<file path="src/rtl/rst_seq_ctrl.sv">
// Reset/clock-gating sequencer for one downstream domain: power-on sequence after
// controller reset, then round-robin service of per-requester domain-reset requests.
module rst_seq_ctrl #(
    parameter int N_REQ          = 4,
    parameter int GATE_CYCLES    = 5,
    parameter int RELEASE_CYCLES = 5,
    parameter int CNT_W          = 8
) (
    input  logic                       clk,
    input  logic                       reset,
    input  logic [N_REQ-1:0]           req,
    output logic [N_REQ-1:0]           ack,
    output logic [$clog2(N_REQ)-1:0]   grant_id,
    output logic                       busy,
    output logic                       domain_reset_n,
    output logic                       clk_en,
    output logic                       por_done
);

    localparam int ID_W = $clog2(N_REQ);
    localparam logic [CNT_W-1:0] GATE_LAST = CNT_W'(GATE_CYCLES - 1);
    localparam logic [CNT_W-1:0] REL_LAST  = CNT_W'(RELEASE_CYCLES - 1);

    typedef enum logic [1:0] {HOLD, RUN, DONE, IDLE} state_t;

    state_t             state, state_nxt;
    logic               por, por_nxt;
    logic [CNT_W-1:0]   cnt, cnt_nxt;
    logic [ID_W-1:0]    rr_ptr, rr_ptr_nxt;
    logic [N_REQ-1:0]   ack_nxt;
    logic [ID_W-1:0]    grant_id_nxt;
    logic               busy_nxt, domain_reset_n_nxt, clk_en_nxt, por_done_nxt;

    // Scan downward so the requester closest to ptr (in wrap order) is written last and wins.
    function automatic logic [ID_W-1:0] rr_pick(input logic [N_REQ-1:0] r,
                                                input logic [ID_W-1:0]  ptr);
        logic [ID_W-1:0] w;
        int              idx;
        w = ptr;
        for (int i = N_REQ - 1; i >= 0; i--) begin
            idx = (int'(ptr) + i) % N_REQ;
            if (r[idx]) w = ID_W'(idx);
        end
        return w;
    endfunction

    always_ff @(posedge clk or posedge reset) begin
        if (reset) begin
            state          <= HOLD;
            por            <= 1'b1;
            cnt            <= '0;
            rr_ptr         <= '0;
            ack            <= '0;
            grant_id       <= '0;
            busy           <= 1'b1;
            domain_reset_n <= 1'b0;
            clk_en         <= 1'b0;
            por_done       <= 1'b0;
        end else begin
            state          <= state_nxt;
            por            <= por_nxt;
            cnt            <= cnt_nxt;
            rr_ptr         <= rr_ptr_nxt;
            ack            <= ack_nxt;
            grant_id       <= grant_id_nxt;
            busy           <= busy_nxt;
            domain_reset_n <= domain_reset_n_nxt;
            clk_en         <= clk_en_nxt;
            por_done       <= por_done_nxt;
        end
    end

    always_comb begin
        state_nxt          = state;
        por_nxt            = por;
        cnt_nxt            = cnt;
        rr_ptr_nxt         = rr_ptr;
        ack_nxt            = '0;
        grant_id_nxt       = grant_id;
        busy_nxt           = busy;
        domain_reset_n_nxt = domain_reset_n;
        clk_en_nxt         = clk_en;
        por_done_nxt       = por_done;

        case (state)
            HOLD: begin
                if (cnt == GATE_LAST) begin
                    clk_en_nxt = 1'b1;
                    cnt_nxt    = '0;
                    state_nxt  = RUN;
                end else begin
                    cnt_nxt = cnt + CNT_W'(1);
                end
            end
            RUN: begin
                if (cnt == REL_LAST) begin
                    domain_reset_n_nxt = 1'b1;
                    cnt_nxt            = '0;
                    state_nxt          = DONE;
                    if (por) begin
                        por_done_nxt = 1'b1;
                        por_nxt      = 1'b0;
                    end else begin
                        ack_nxt = N_REQ'(1) << grant_id;
                    end
                end else begin
                    cnt_nxt = cnt + CNT_W'(1);
                end
            end
            DONE: begin
                busy_nxt  = 1'b0;
                state_nxt = IDLE;
                // A live ack register marks a served request; the POR pass leaves rr_ptr alone.
                if (|ack) begin
                    rr_ptr_nxt = (grant_id == ID_W'(N_REQ - 1)) ? '0 : grant_id + ID_W'(1);
                end
            end
            IDLE: begin
                if (|req) begin
                    grant_id_nxt       = rr_pick(req, rr_ptr);
                    busy_nxt           = 1'b1;
                    domain_reset_n_nxt = 1'b0;
                    clk_en_nxt         = 1'b0;
                    cnt_nxt            = '0;
                    state_nxt          = HOLD;
                end
            end
            default: state_nxt = HOLD;
        endcase
    end

endmodule

</file>
<file path="config.mk">
export PLATFORM = asap7
export DESIGN_NAME = rst_seq_ctrl
export DESIGN_NICKNAME = d
export VERILOG_FILES = /design/src/rtl/rst_seq_ctrl.sv
export SDC_FILE = /design/constraint.sdc
export NUM_CORES = 1
export LEC_CHECK = 0
export BUFFER_PORTS_ARGS = -buffer_cell BUFx3_ASAP7_75t_R
export CAP_MARGIN = 15
export CORE_ASPECT_RATIO = 0.6
export CORE_MARGIN = 1
export CORE_UTILIZATION = 55
export CORNER = BC
export CTS_BUF_LIST = BUFx4_ASAP7_75t_R BUFx8_ASAP7_75t_R BUFx16f_ASAP7_75t_R
export DETAILED_ROUTE_END_ITERATION = 10
export PLACE_DENSITY = 0.76
export SLEW_MARGIN = 25
export SYNTH_ARGS = -nofsm -noshare
export SYNTH_HDL_FRONTEND = slang
export SYNTH_SLANG_ARGS = --single-unit
</file>
<file path="constraint.sdc">
# times in ps, capacitances in fF
create_clock -name clk -period 285 [get_ports clk]
set_input_delay 14.25 -clock clk [delete_from_list [all_inputs] [get_ports clk]]
set_output_delay 14.25 -clock clk [all_outputs]
set_load 10 [all_outputs]
</file>
## Yosys cells after proc, flatten, opt, wreduce, memory -nomap -nowiden

Cells that the tools add are included.

- Memory bits (read-only): 0
- Input bits: 6
- Bits in registers: 23
- Output and inout port bits: 10
- Memory bits (writable): 0
- Bits in latches: 0
- Memories: 0

- Div/mod/pow operators: 0
- Eq/ne operators: 8
- Shift-type cells: 1
- Reductions and logical operators: 20
- Order comparisons: 4
- $add $sub $neg: 5
- Bitwise logic cells: 3
- Multiply operators: 0
- Mux-type cells: 32

Operators by type and width:

| kind | number |
|---|---|
| two-way mux 2 bit | 8 |
| two-way mux 8 bit | 2 |
| one-hot mux 8 bit (2 select lines) | 1 |
| less-than comparator 3 x 4 -> 1 bit (second input constant) | 3 |
| two-way mux 4 bit | 3 |
| AND reduction 3 bit | 4 |
| two-way mux 1 bit | 10 |
| AND reduction 2 bit | 5 |
| adder 8 x 1 -> 8 bit (second input constant) | 1 |
| binary-select mux 1 bit (select 2 bit) | 4 |
| == test 8 x 3 -> 1 bit (second input constant) | 1 |
| one-hot mux 2 bit (4 select lines) | 1 |
| nonzero test 2 bit | 4 |
| OR reduction 2 bit | 4 |
| OR reduction 4 bit | 2 |
| == test 2 bit (second input constant) | 3 |
| != test 2 bit (second input constant) | 3 |
| one-hot mux 1 bit (2 select lines) | 3 |
| adder 2 x 1 -> 2 bit (second input constant) | 2 |
| adder 2 bit (second input constant) | 2 |
| << shifter 1 x 2 -> 4 bit (first input constant) | 1 |
| AND 1 bit (first input constant) | 3 |
| less-than comparator 2 x 3 -> 1 bit (second input constant) | 1 |
| == test 2 x 1 -> 1 bit (second input constant) | 1 |
| zero test 2 bit | 1 |

## Depth between registers and ports, before layout

Gate-level depths: netlist (run 1).

- Depth after elaboration: 10
- Gate-level depth with buffers: 5
- Depth with buffers taken out: 4

## Worst setup path after synthesis (run 1)

No wires, ideal clock.

- Path type: flip-flop to flip-flop
- Start point: reg cnt[1]
- End point: reg cnt[6]
- Arrival time: 156.5 ps
- Buffers on the path: 0
- Cell stages (with the launch flop): 5
- Setup time: 14.9 ps
- Required time: 270.1 ps
- Clock period less this slack: 171.3 ps
- Path slack: 113.7 ps
- Cells stage by stage: DFFASRHQNx1 -> OR4x2 -> OR3x4 -> OAI21x1 -> AND3x1

- Word-level cells in the longest chain between the ends: 3

RTL lines:

| what | line | RTL |
|---|---|---|
| from (decl) | 28 | `logic [CNT_W-1:0] cnt, cnt_nxt;` |
| from (signal assigned) | 62 | `cnt <= cnt_nxt;` |
| adder 8 x 1 -> 8 bit or == test 8 x 3 -> 1 bit (tied branches) | n/a |  |
| two-way mux 8 bit * | 87, 96 |  |
| one-hot mux 8 bit (2 select lines) * | 85 | `case (state)` |

Every way passes the cells marked *; elsewhere a longest branch is shown, timed or not.
A chain may end at the register's enable or synchronous reset.

## Worst setup path in the final report (run 1)

- Start point: reg state[1]
- End point: reg cnt[6]

- Word-level cells in the longest chain between the ends: 4

RTL lines:

| what | line | RTL |
|---|---|---|
| from (decl) | 26 | `state_t state, state_nxt;` |
| from (signal assigned) | 60 | `state <= state_nxt;` |
| == test 2 x 1 -> 1 bit or zero test 2 bit (tied branches) | 85 |  |
| OR reduction 2 bit (no line) | n/a |  |
| nonzero test 2 bit (no line) | n/a |  |
| AND reduction 2 bit (no line) | n/a |  |

Several ways; a longest one is shown, not always the timed one.

==> impl_metrics.ini, run 1 <==
[synth]
syn_avg_cell_area_um2 = 0.143
ys_warn_count = 1
synth_cell_types = 29
synth_cells = 126
yosys-top-cells-area = DFFASRHQNx1, INVx1, OAI21x1
ys_seq_area_frac = 0.485
syn_area_um2 = 18.0
synth_seq_cells = 23
yosys.area.top_type = DFFASRHQNx1
synth_top_area_frac = 0.485

[route]
ant_nets = 0
routed_wl_um = 308
remaining_drc_errors = 0
wl_m3_um = 139
drtPass1Iterations = 3
first_iter_violations = 14
routedWlPerCell_um = 1.56
vias = 1308
via_per_inst = 6.64
drt-m2-wl_um = 134
dr_wl_m4_um = 25

[critical_path]
crit_path_start = state[1]
worstPathArrival_ps = 219
path_class = flop to flop
critPathBufInv = 2
r2r_cells = 5
critical-path-top-delay-family = simple AND/OR/NAND/NOR gates
crit_cells = 5
r2r-end = cnt[6]
crit_fanout = 13
path_cells = BUFx3 -> INVx1 -> OR3x4 -> OAI21x1 -> AND3x1
reg2reg_slack_ps = 94
worstSetupEndpointType = flop
crit_required_ps = 313
r2r_start = state[1]
cpPeakStageDelay_ps = 55
startpoint_type = flop
cp-endpoint = cnt[6]
cp_slowest_cell = DFFASRHQNx1

[placement]
dp_hpwl_um = 232
io_buffers = 15
gp_congestion = 0.507
place_ws_ps = 96.9

[hold_path]
hold_class = input port to flop

[clocking]
cts_htree_levels = 1
root_buffer = BUFx4
cts.sinks = 23
clk_path_buf_depth = 2
clock_latency_ps = 40
cts_resized = 0
clk_pin_slew_ps = 19
numCtsBuffers = 3
cts_tree = done
postCtsSetupBuffers = 0

[timing]
setup_ws_ps = 93.9
worst-slew-pin-transition_ps = 145
slew_violations = 0
rsz0062_at_grt = no
finalHoldViolCount = 0
slew_headroom = 0.548
fin_setup_tns_ps = 0
post-route-period-util = 0.670
post-route-min-period_ps = 191
setup_violations = 0
clock.fmax_ghz = 5.23
clock_skew_ps = 2.61

[global_routing]
grt_pass1_vias = 1127
grt-ovfl-total = 0
grt_max_degree = 24
grt_pass1_wl_um = 494
grtUsageTotal = 0.0636

[cells_and_area]
nets = 172
area_growth_pct = 18.2
n_antenna_cell = 0
layout-drive-gt1-share = 0.236

[die]
die_y_um = 6.43
io_pins = 16
rows = 16
dieArea_um2 = 60.3
die-width_um = 9.38
initial_utilization = 0.567
coreArea_um2 = 31.7

[power_and_ir_drop]
ir_worst_vdd_mv = 4.73
power.density_nw_per_um2 = 26000
power_uw = 553
p_leak_nw = 9.82

[run_status]
status = finished, final reports clean

[job]
maxCapViolCount = 0
## area by class of cell
type / count / area [µm²]
fillers: 169 / 10.5
flip-flops and latches: 23 / 8.72
multi-input cells: 72 / 7.63
repair buffers: 17 / 1.47
inverters: 26 / 1.14
tie cells: 23 / 1.01
well taps: 32 / 0.933
clock buffers: 3 / 0.306
clock inverters: 1 / 0.0583
## routing by layer
| metal | global-route usage | share of wire | up-vias |
|---|---|---|---|
| M1 | - | - | 482 |
| M2 | 0.153 | 0.44 | 740 |
| M3 | 0.115 | 0.45 | 77 |
| M4 | 0.0292 | 0.081 | 9 |
| M5 | 0.0168 | 0.026 | 0 |
| M6 | 0 | 0 | 0 |
| M7 | 0 | 0 | - |
## cells in the mapped netlist
cell,n
OR4x2,1
BUFx3,1
AOI21x1,3
INVx1,26
NOR2x1,2
AO21x2,1
DFFASRHQNx1,23
OR4x1,3
NAND2x1,5
AND3x1,6
AO21x1,9
NAND3x1,1
OA22x2,1
OAI21x1,7
OA21x2,6
AOI22x1,2
AND5x2,1
OR5x1,1
AND4x1,5
XOR2x2,1
OR3x1,6
BUFx6f,2
AO22x1,3
TIEHIx1,1
OA211x2,1
AO32x1,1
OR3x4,1
AND2x2,5
BUFx2,1
## timing repair
item | 4_1_cts | 5_1_grt
hold buffers | 1 | 0
endpoints found under the hold margin | 1 | 0
setup endpoints to repair | 0 | 0
## power by group
part	internal, mW	total [mW]	switching (mW)	leakage (nW)
Clock	0.0266	0.0639	0.0373	0.261
Sequential	0.155	0.214	0.0596	2.46
Combinational	0.119	0.275	0.155	7.09
## worst reg2reg max path, stage by stage (launching register included)
cell and delay [ps]:
DFFASRHQNx1 55, BUFx3 29, INVx1 26, OR3x4 41, OAI21x1 9, AND3x1 19
## state kept, by name, indices dropped and copies added, names as in the netlist
name	cells
domain_reset_n	1
por	1
state	2
rr_ptr	2
cnt	8
por_done	1
grant_id	2
ack	4
busy	1
clk_en	1
## cells in the final DEF, fill, tap and decap left out
cell type and count:
AND2x2 5, AND3x1 6, AND4x1 5, AND5x2 1, AO21x1 9, AO21x2 1
AO22x1 3, AO32x1 1, AOI21x1 3, AOI22x1 2, BUFx2 1, BUFx3 16
BUFx4 3, DFFASRHQNx1 23, INVx1 26, INVx2 1, NAND2x1 5, NAND3x1 1
NOR2x1 2, OA211x2 1, OA21x2 6, OA22x2 1, OAI21x1 7, OR3x1 6
OR3x4 1, OR4x1 3, OR4x2 1, OR5x1 1, TIEHIx1 23, XOR2x2 1
## worst min path at each step
stage	startpoint	to	slack [ps]	cells after the start
floorplan	req[1]	grant_id[1]	22	2
global placement	req[1]	grant_id[1]	35	3
detailed placement	req[1]	grant_id[1]	36	3
CTS	req[1]	grant_id[1]	4	4
global route	req[1]	grant_id[1]	4	4
finish	req[1]	grant_id[1]	4	4
## cell families after synthesis
| group | count (synthesis) | synth area share |
|---|---|---|
| xor+xnor | 1 | 0.00892 |
| compound gates | 34 | 0.208 |
| buf+inv | 30 | 0.0884 |
| flops | 23 | 0.485 |
| other cells | 1 | 0.00243 |
| simple gates | 37 | 0.208 |
## stage by stage
| step | area, µm² | hold WS [ps] | std cells | util |
|---|---|---|---|---|
| floorplan | 18.9 | 21.6 | 148 | - |
| global placement | 20.8 | 35.5 | 192 | 0.656 |
| detailed placement | 20.8 | 35.6 | 192 | 0.656 |
| CTS | 21.3 | 3.88 | 197 | 0.670 |
| global route | 21.3 | 3.59 | 197 | 0.670 |
| finish | 21.3 | 3.74 | 197 | 0.670 |
No activity file was read; power rests on OpenSTA's default activity.
==> run 2: changes to the inputs <==
--- a/config.mk
+++ b/config.mk
@@ -5,11 +5,12 @@
 export SDC_FILE = /design/constraint.sdc
 export NUM_CORES = 1
 export LEC_CHECK = 0
+export ABC_AREA = 1
 export BUFFER_PORTS_ARGS = -buffer_cell BUFx3_ASAP7_75t_R
 export CAP_MARGIN = 15
 export CORE_ASPECT_RATIO = 0.6
 export CORE_MARGIN = 1
-export CORE_UTILIZATION = 55
+export CORE_UTILIZATION = 53
 export CORNER = BC
 export CTS_BUF_LIST = BUFx4_ASAP7_75t_R BUFx8_ASAP7_75t_R BUFx16f_ASAP7_75t_R
 export DETAILED_ROUTE_END_ITERATION = 10
==> constraint.sdc (replaced) <==
# times in ps, capacitances in fF
create_clock -name clk -period 160 [get_ports clk]
set_input_delay 8 -clock clk [delete_from_list [all_inputs] [get_ports clk]]
set_output_delay 8 -clock clk [all_outputs]
set_load 10 [all_outputs]
==> run 2 against run 1 <==
Against the previous run:
- critical path type unchanged
- die area up 19%
- combinational power up 130%
- critical path depth up 4
- the run now ends with setup timing unresolved
- count of clock-buffer cells in the layout unchanged
- flip-flop and latch count unchanged
==> impl_metrics.ini, run 2 <==
[cells_and_area]
top_regs = cnt x8, ack x4
n_antenna_cell = 0
largest_register = cnt
layout-drive-gt1-share = 0.344
finalNonFillerCells = 277
nets = 248
final_cell_mix = BUFx3, INVx1, DFFASRHQNx1, TIEHIx1, NAND2x1
layout_commonest_cell = BUFx3
largest_register_ffs = 8
area_growth_pct = 32.6
utilization = 0.725

[synth]
ys_seq_area_frac = 0.400
async_reset_ff_frac = 1.00
ys_top_cells_by_count = INVx1, DFFASRHQNx1, NAND2x1
synth.most_common_cell = INVx1
yosys-top-cells-area = DFFASRHQNx1, NAND2x1, NOR2x1
synth_seq_cells = 23
synth-main-ff-cell = DFFASRHQNx1
synth_cells = 164
syn_avg_cell_area_um2 = 0.133
synth_cell_types = 27
yosys.area.top_type = DFFASRHQNx1
ys_warn_count = 1
synth_top_area_frac = 0.400
syn_area_um2 = 21.8

[critical_path]
path_class = flop to flop
startpoint_type = flop
path_cells = BUFx6f -> XOR2x2 -> INVx2 -> NAND2x1 -> NAND2x1 -> NOR2x1 -> OAI21x1 -> NAND2x1 -> AOI21x1
worstPathArrival_ps = 202
critical-path-top-delay-family = flip-flops
cpPeakStageDelay_ps = 48
crit_required_ps = 189
critPathBufInv = 2
worst_path_most_repeated_cell = NAND2x1
worstSetupEndpointType = flop
cp_slowest_cell = DFFASRHQNx1
crit_fanout = 5

[run_status]
violations = setup timing
status = complete, but fails checks

[global_routing]
grt_max_degree = 24
grt_pass1_wl_um = 747
grtUsageTotal = 0.0825
grt-ovfl-total = 0
grt_pass1_vias = 1529

[job]
maxCapViolCount = 0

[hold_path]
hold_class = input port to flop

[die]
initial_utilization = 0.546
die-width_um = 10.3
die_y_um = 6.97
dieArea_um2 = 71.6
rows = 18
coreArea_um2 = 39.9
io_pins = 16

[route]
routed_wl_um = 448
vias = 1646
ant_nets = 0
via_per_inst = 5.94
drtPass1Iterations = 3
routedWlPerCell_um = 1.62
first_iter_violations = 27
remaining_drc_errors = 0

[timing]
post-route-period-util = 1.08
slew_violations = 0
worst-slew-pin-transition_ps = 59.2
fin_setup_tns_ps = -24.4
setup_ws_ps = -12.8
clock_skew_ps = 3.08
setup_violations = 4
clock.fmax_ghz = 5.79
finalHoldViolCount = 0
post-route-min-period_ps = 173
slew_headroom = 0.815
rsz0062_at_grt = yes

[clocking]
numCtsBuffers = 3
cts_htree_levels = 1
cts_tree = done
clock_latency_ps = 41
cts.sinks = 23
clk_pin_slew_ps = 20
clk_path_buf_depth = 2
root_buffer = BUFx4

[power_and_ir_drop]
power.density_nw_per_um2 = 37500
ir_worst_vdd_mv = 9.07
power_mw = 1.08
p_leak_nw = 16.5

[placement]
place_inst = 265
dp_hpwl_um = 356
io_buffers = 15
place_ws_ps = -10.6
gp_congestion = 0.530
[run 2: timing repair]
item | CTS | global route
gates resized for setup | 5 | 3
cloned | 1 | 0
endpoints found under the hold margin | 23 | 0
setup buffers | 2 | 3
hold buffers | 2 | 0
endpoints found under the setup margin | 8 | 6
pin swaps | 8 | 4
[run 2: cell type report]
cell class / count / area [µm²]
clock buffers: 3 / 0.306
repair buffers: 57 / 5.13
well taps: 36 / 1.05
clock inverters: 1 / 0.0583
flip-flops and latches: 23 / 8.72
tie cells: 23 / 1.01
multi-input cells: 106 / 11.3
fillers: 197 / 11.0
inverters: 28 / 1.31
[run 2: report_power, final]
part           switching, mW  total [mW]  internal [mW]
logic                  0.346       0.644          0.298
clock network         0.0704       0.118         0.0474
registers             0.0471       0.322          0.275
total                  0.464        1.08          0.620
[run 2: logic make-up after synthesis]
family / synth area share
other: 0.00201
flip-flops: 0.400
XOR/XNOR: 0.0221
AND/OR/NAND/NOR: 0.298
buffers and inverters: 0.0896
AO/OA/AOI/OAI: 0.188
[run 2: worst paths after layout]
| kind | from | to | slack [ps] | cells after the start |
|---|---|---|---|---|
| max | rr_ptr[0] | grant_id[0] | -13 | 9 |
| min | req[0] | state[0] | 5 | 5 |
| max reg2reg | rr_ptr[0] | grant_id[0] | -13 | 9 |
| min reg2reg | por_done | por_done | 38 | 1 |
| max in group asynchronous | reset | por | 122 | 5 |
| min in group asynchronous | reset | por_done | 8 | 5 |
[run 2: worst reg2reg max path: stages (launching register included)]
cell         delay (ps)
DFFASRHQNx1          48
BUFx6f               19
XOR2x2               26
INVx2                10
NAND2x1              10
NAND2x1              11
NOR2x1                9
OAI21x1              10
NAND2x1               8
AOI21x1               9
[run 2: through the flow]
| step | area, µm² | hold slack [ps] |
|---|---|---|
| detailed placement | 27.7 | 29.6 |
| finish | 28.9 | 5.20 |
| global route | 28.9 | 8.03 |
| CTS | 28.6 | 5.74 |
| floorplan | 22.9 | 26.6 |
| global placement | 27.7 | 28.6 |
[run 2: metal layers]
metal | vias to the layer above | GRT usage | wire (µm)
M1 | 645 | - | -
M2 | 883 | 0.201 | 171
M3 | 108 | 0.154 | 204
M4 | 10 | 0.0343 | 65
M5 | 0 | 0.0144 | 6
M6 | 0 | 0 | 0
M7 | - | 0 | 0
==> run 3: changes to the inputs <==
--- a/config.mk
+++ b/config.mk
@@ -6,15 +6,15 @@
 export NUM_CORES = 1
 export LEC_CHECK = 0
 export ABC_AREA = 1
-export BUFFER_PORTS_ARGS = -buffer_cell BUFx3_ASAP7_75t_R
 export CAP_MARGIN = 15
 export CORE_ASPECT_RATIO = 0.6
 export CORE_MARGIN = 1
-export CORE_UTILIZATION = 53
+export CORE_UTILIZATION = 55
 export CORNER = BC
 export CTS_BUF_LIST = BUFx4_ASAP7_75t_R BUFx8_ASAP7_75t_R BUFx16f_ASAP7_75t_R
 export DETAILED_ROUTE_END_ITERATION = 10
-export PLACE_DENSITY = 0.76
+export DONT_BUFFER_PORTS = 1
+export PLACE_DENSITY = 0.75
 export SLEW_MARGIN = 25
 export SYNTH_ARGS = -nofsm -noshare
 export SYNTH_HDL_FRONTEND = slang
==> run 3 against run 2 <==
Against the previous run:
- the run still ends with setup timing unresolved
- count of clock-buffer cells in the layout unchanged
- cell count shrank 1.8%
- sequential power about the same
- total power shrank 0.89%
- wire length fell by 1.6%
- first-iteration DRC count increased by 15%
- non-clock buffer count shrank 3
- cell area shrank 2.0%
- register-to-register slack about the same
- critical path depth up 1
- critical endpoint unchanged
==> impl_metrics.ini, run 3 (synthesis gave the netlist of run 2 again) <==
[critical_path]
cpPeakStageDelay_ps = 48
reg2reg_slack_ps = -14
critical-path-top-delay-family = simple AND/OR/NAND/NOR gates
worst_path_most_repeated_cell = NAND2x1
path_class = flop to flop
worstSetupEndpointType = flop
r2r_start = rr_ptr[0]
crit_required_ps = 188
crit_cells = 10
startpoint_type = flop
r2r_cells = 10
r2r-end = grant_id[0]
cp_slowest_cell = DFFASRHQNx1
path_cells = BUFx6f -> NAND2x2 -> INVx1 -> BUFx3 -> OAI21x1 -> NAND2x1 -> NOR2x1 -> NAND3x1 -> NAND2x1 -> AOI21x1
critPathBufInv = 3
worstPathArrival_ps = 202
crit_fanout = 6

[global_routing]
grt_pass1_wl_um = 705
grt_max_degree = 14
grt-ovfl-total = 0
grt_pass1_vias = 1542
grtUsageTotal = 0.0790

[cells_and_area]
largest_register = cnt
area_growth_pct = 30.0
final_cell_mix = BUFx3, INVx1, DFFASRHQNx1, TIEHIx1
top_regs = cnt x8, ack x4
largest_register_ffs = 8
layout_commonest_cell = BUFx3
final_area_um2 = 28.3
layout-drive-gt1-share = 0.332
finalNonFillerCells = 272
nFillCells = 173
regArea_um2 = 8.72
multi_input_area_um2 = 11.3
utilization = 0.762
n_antenna_cell = 0
nets = 245

[die]
rows = 17
dieArea_um2 = 69.6
coreArea_um2 = 37.2
io_pins = 16
die_y_um = 6.88
initial_utilization = 0.586
die-width_um = 10.1

[timing]
worst-slew-pin-transition_ps = 65.6
post-route-period-util = 1.09
clock_skew_ps = 2.09
setup_violations = 4
clock.fmax_ghz = 5.75
slew_headroom = 0.795
slew_violations = 0
finalHoldViolCount = 0
setup_ws_ps = -14.0
fin_setup_tns_ps = -28.3
rsz0062_at_grt = yes
holdWs_ps = 2.07
post-route-min-period_ps = 174

[route]
vias = 1656
first_iter_violations = 31
remaining_drc_errors = 0
routed_wl_um = 441
drtPass1Iterations = 3
ant_nets = 0
via_per_inst = 6.09
routedWlPerCell_um = 1.62

[run_status]
status = complete, but fails checks
violations = setup timing

[placement]
placed_area_um2 = 26.6
place_ws_ps = -11.0
gp_congestion = 0.533
io_buffers = 0
dp_hpwl_um = 333
place_inst = 252

[clocking]
cts_htree_levels = 1
numCtsBuffers = 3
clk_pin_slew_ps = 19
cts.sinks = 23
cts_tree = done
clk_path_buf_depth = 2
root_buffer = BUFx4
clock_latency_ps = 40

[power_and_ir_drop]
power.density_nw_per_um2 = 37900
power_mw = 1.07
ir_worst_vdd_mv = 12.1
p_leak_nw = 15.8

[hold_path]
hold_class = input port to flop
holdPathStages = 4
hold_end = cnt[6]
min-delay-start = req[2]

[job]
maxCapViolCount = 0
run 3: cell count changes in the layout (fill, tap and decap cells not counted), sizes merged:
cell	before	now
BUF	60	57
run 3: cell type report:
cell class / count / area share
clock buffers: 3 / 0.0108
clock inverters: 1 / 0.00206
inverters: 28 / 0.0453
multi-input cells: 106 / 0.398
flip-flops and latches: 23 / 0.308
well taps: 34 / 0.0350
tie cells: 23 / 0.0355
repair buffers: 54 / 0.166
run 3: worst max path at each step:
stage / from / end / slack (ps)
floorplan: rr_ptr[0] / grant_id[0] / -23
global placement: rr_ptr[0] / grant_id[0] / -9
detailed placement: rr_ptr[0] / grant_id[0] / -11
CTS: rr_ptr[0] / grant_id[0] / -12
global route: rr_ptr[0] / grant_id[0] / -18
finish: rr_ptr[0] / grant_id[0] / -14
run 3: worst min-delay path: cells and delay by family:
family	cells	cell delay [ps]
AND/OR/NAND/NOR	2	28
AO/OA/AOI/OAI	2	18
run 3: per-layer routing:
| metal | track usage | part of all wire | vias up | routed length (µm) |
|---|---|---|---|---|
| M1 | - | - | 639 | - |
| M2 | 0.204 | 0.39 | 886 | 172 |
| M3 | 0.145 | 0.47 | 120 | 206 |
| M4 | 0.0273 | 0.13 | 11 | 56 |
| M5 | 0.00975 | 0.011 | 0 | 5 |
| M6 | 0 | 0 | 0 | 0 |
| M7 | 0 | 0 | - | 0 |
run 3: what timing repair did:
item                                    CTS  global route
hold endpoints to repair                 15             0
resized for setup                         3             3
hold buffers                              7             0
setup buffers                             5             3
cloned                                    1             0
pin swaps                                 3             4
endpoints found under the setup margin    6            12
run 3: power breakdown:
group | leakage, nW | total (mW) | switching, mW | internal (mW)
combinational | 13.0 | 0.637 | 0.344 | 0.293
sequential | 2.51 | 0.321 | 0.0455 | 0.275
clock | 0.261 | 0.116 | 0.0690 | 0.0474
total | 15.8 | 1.07 | 0.458 | 0.616
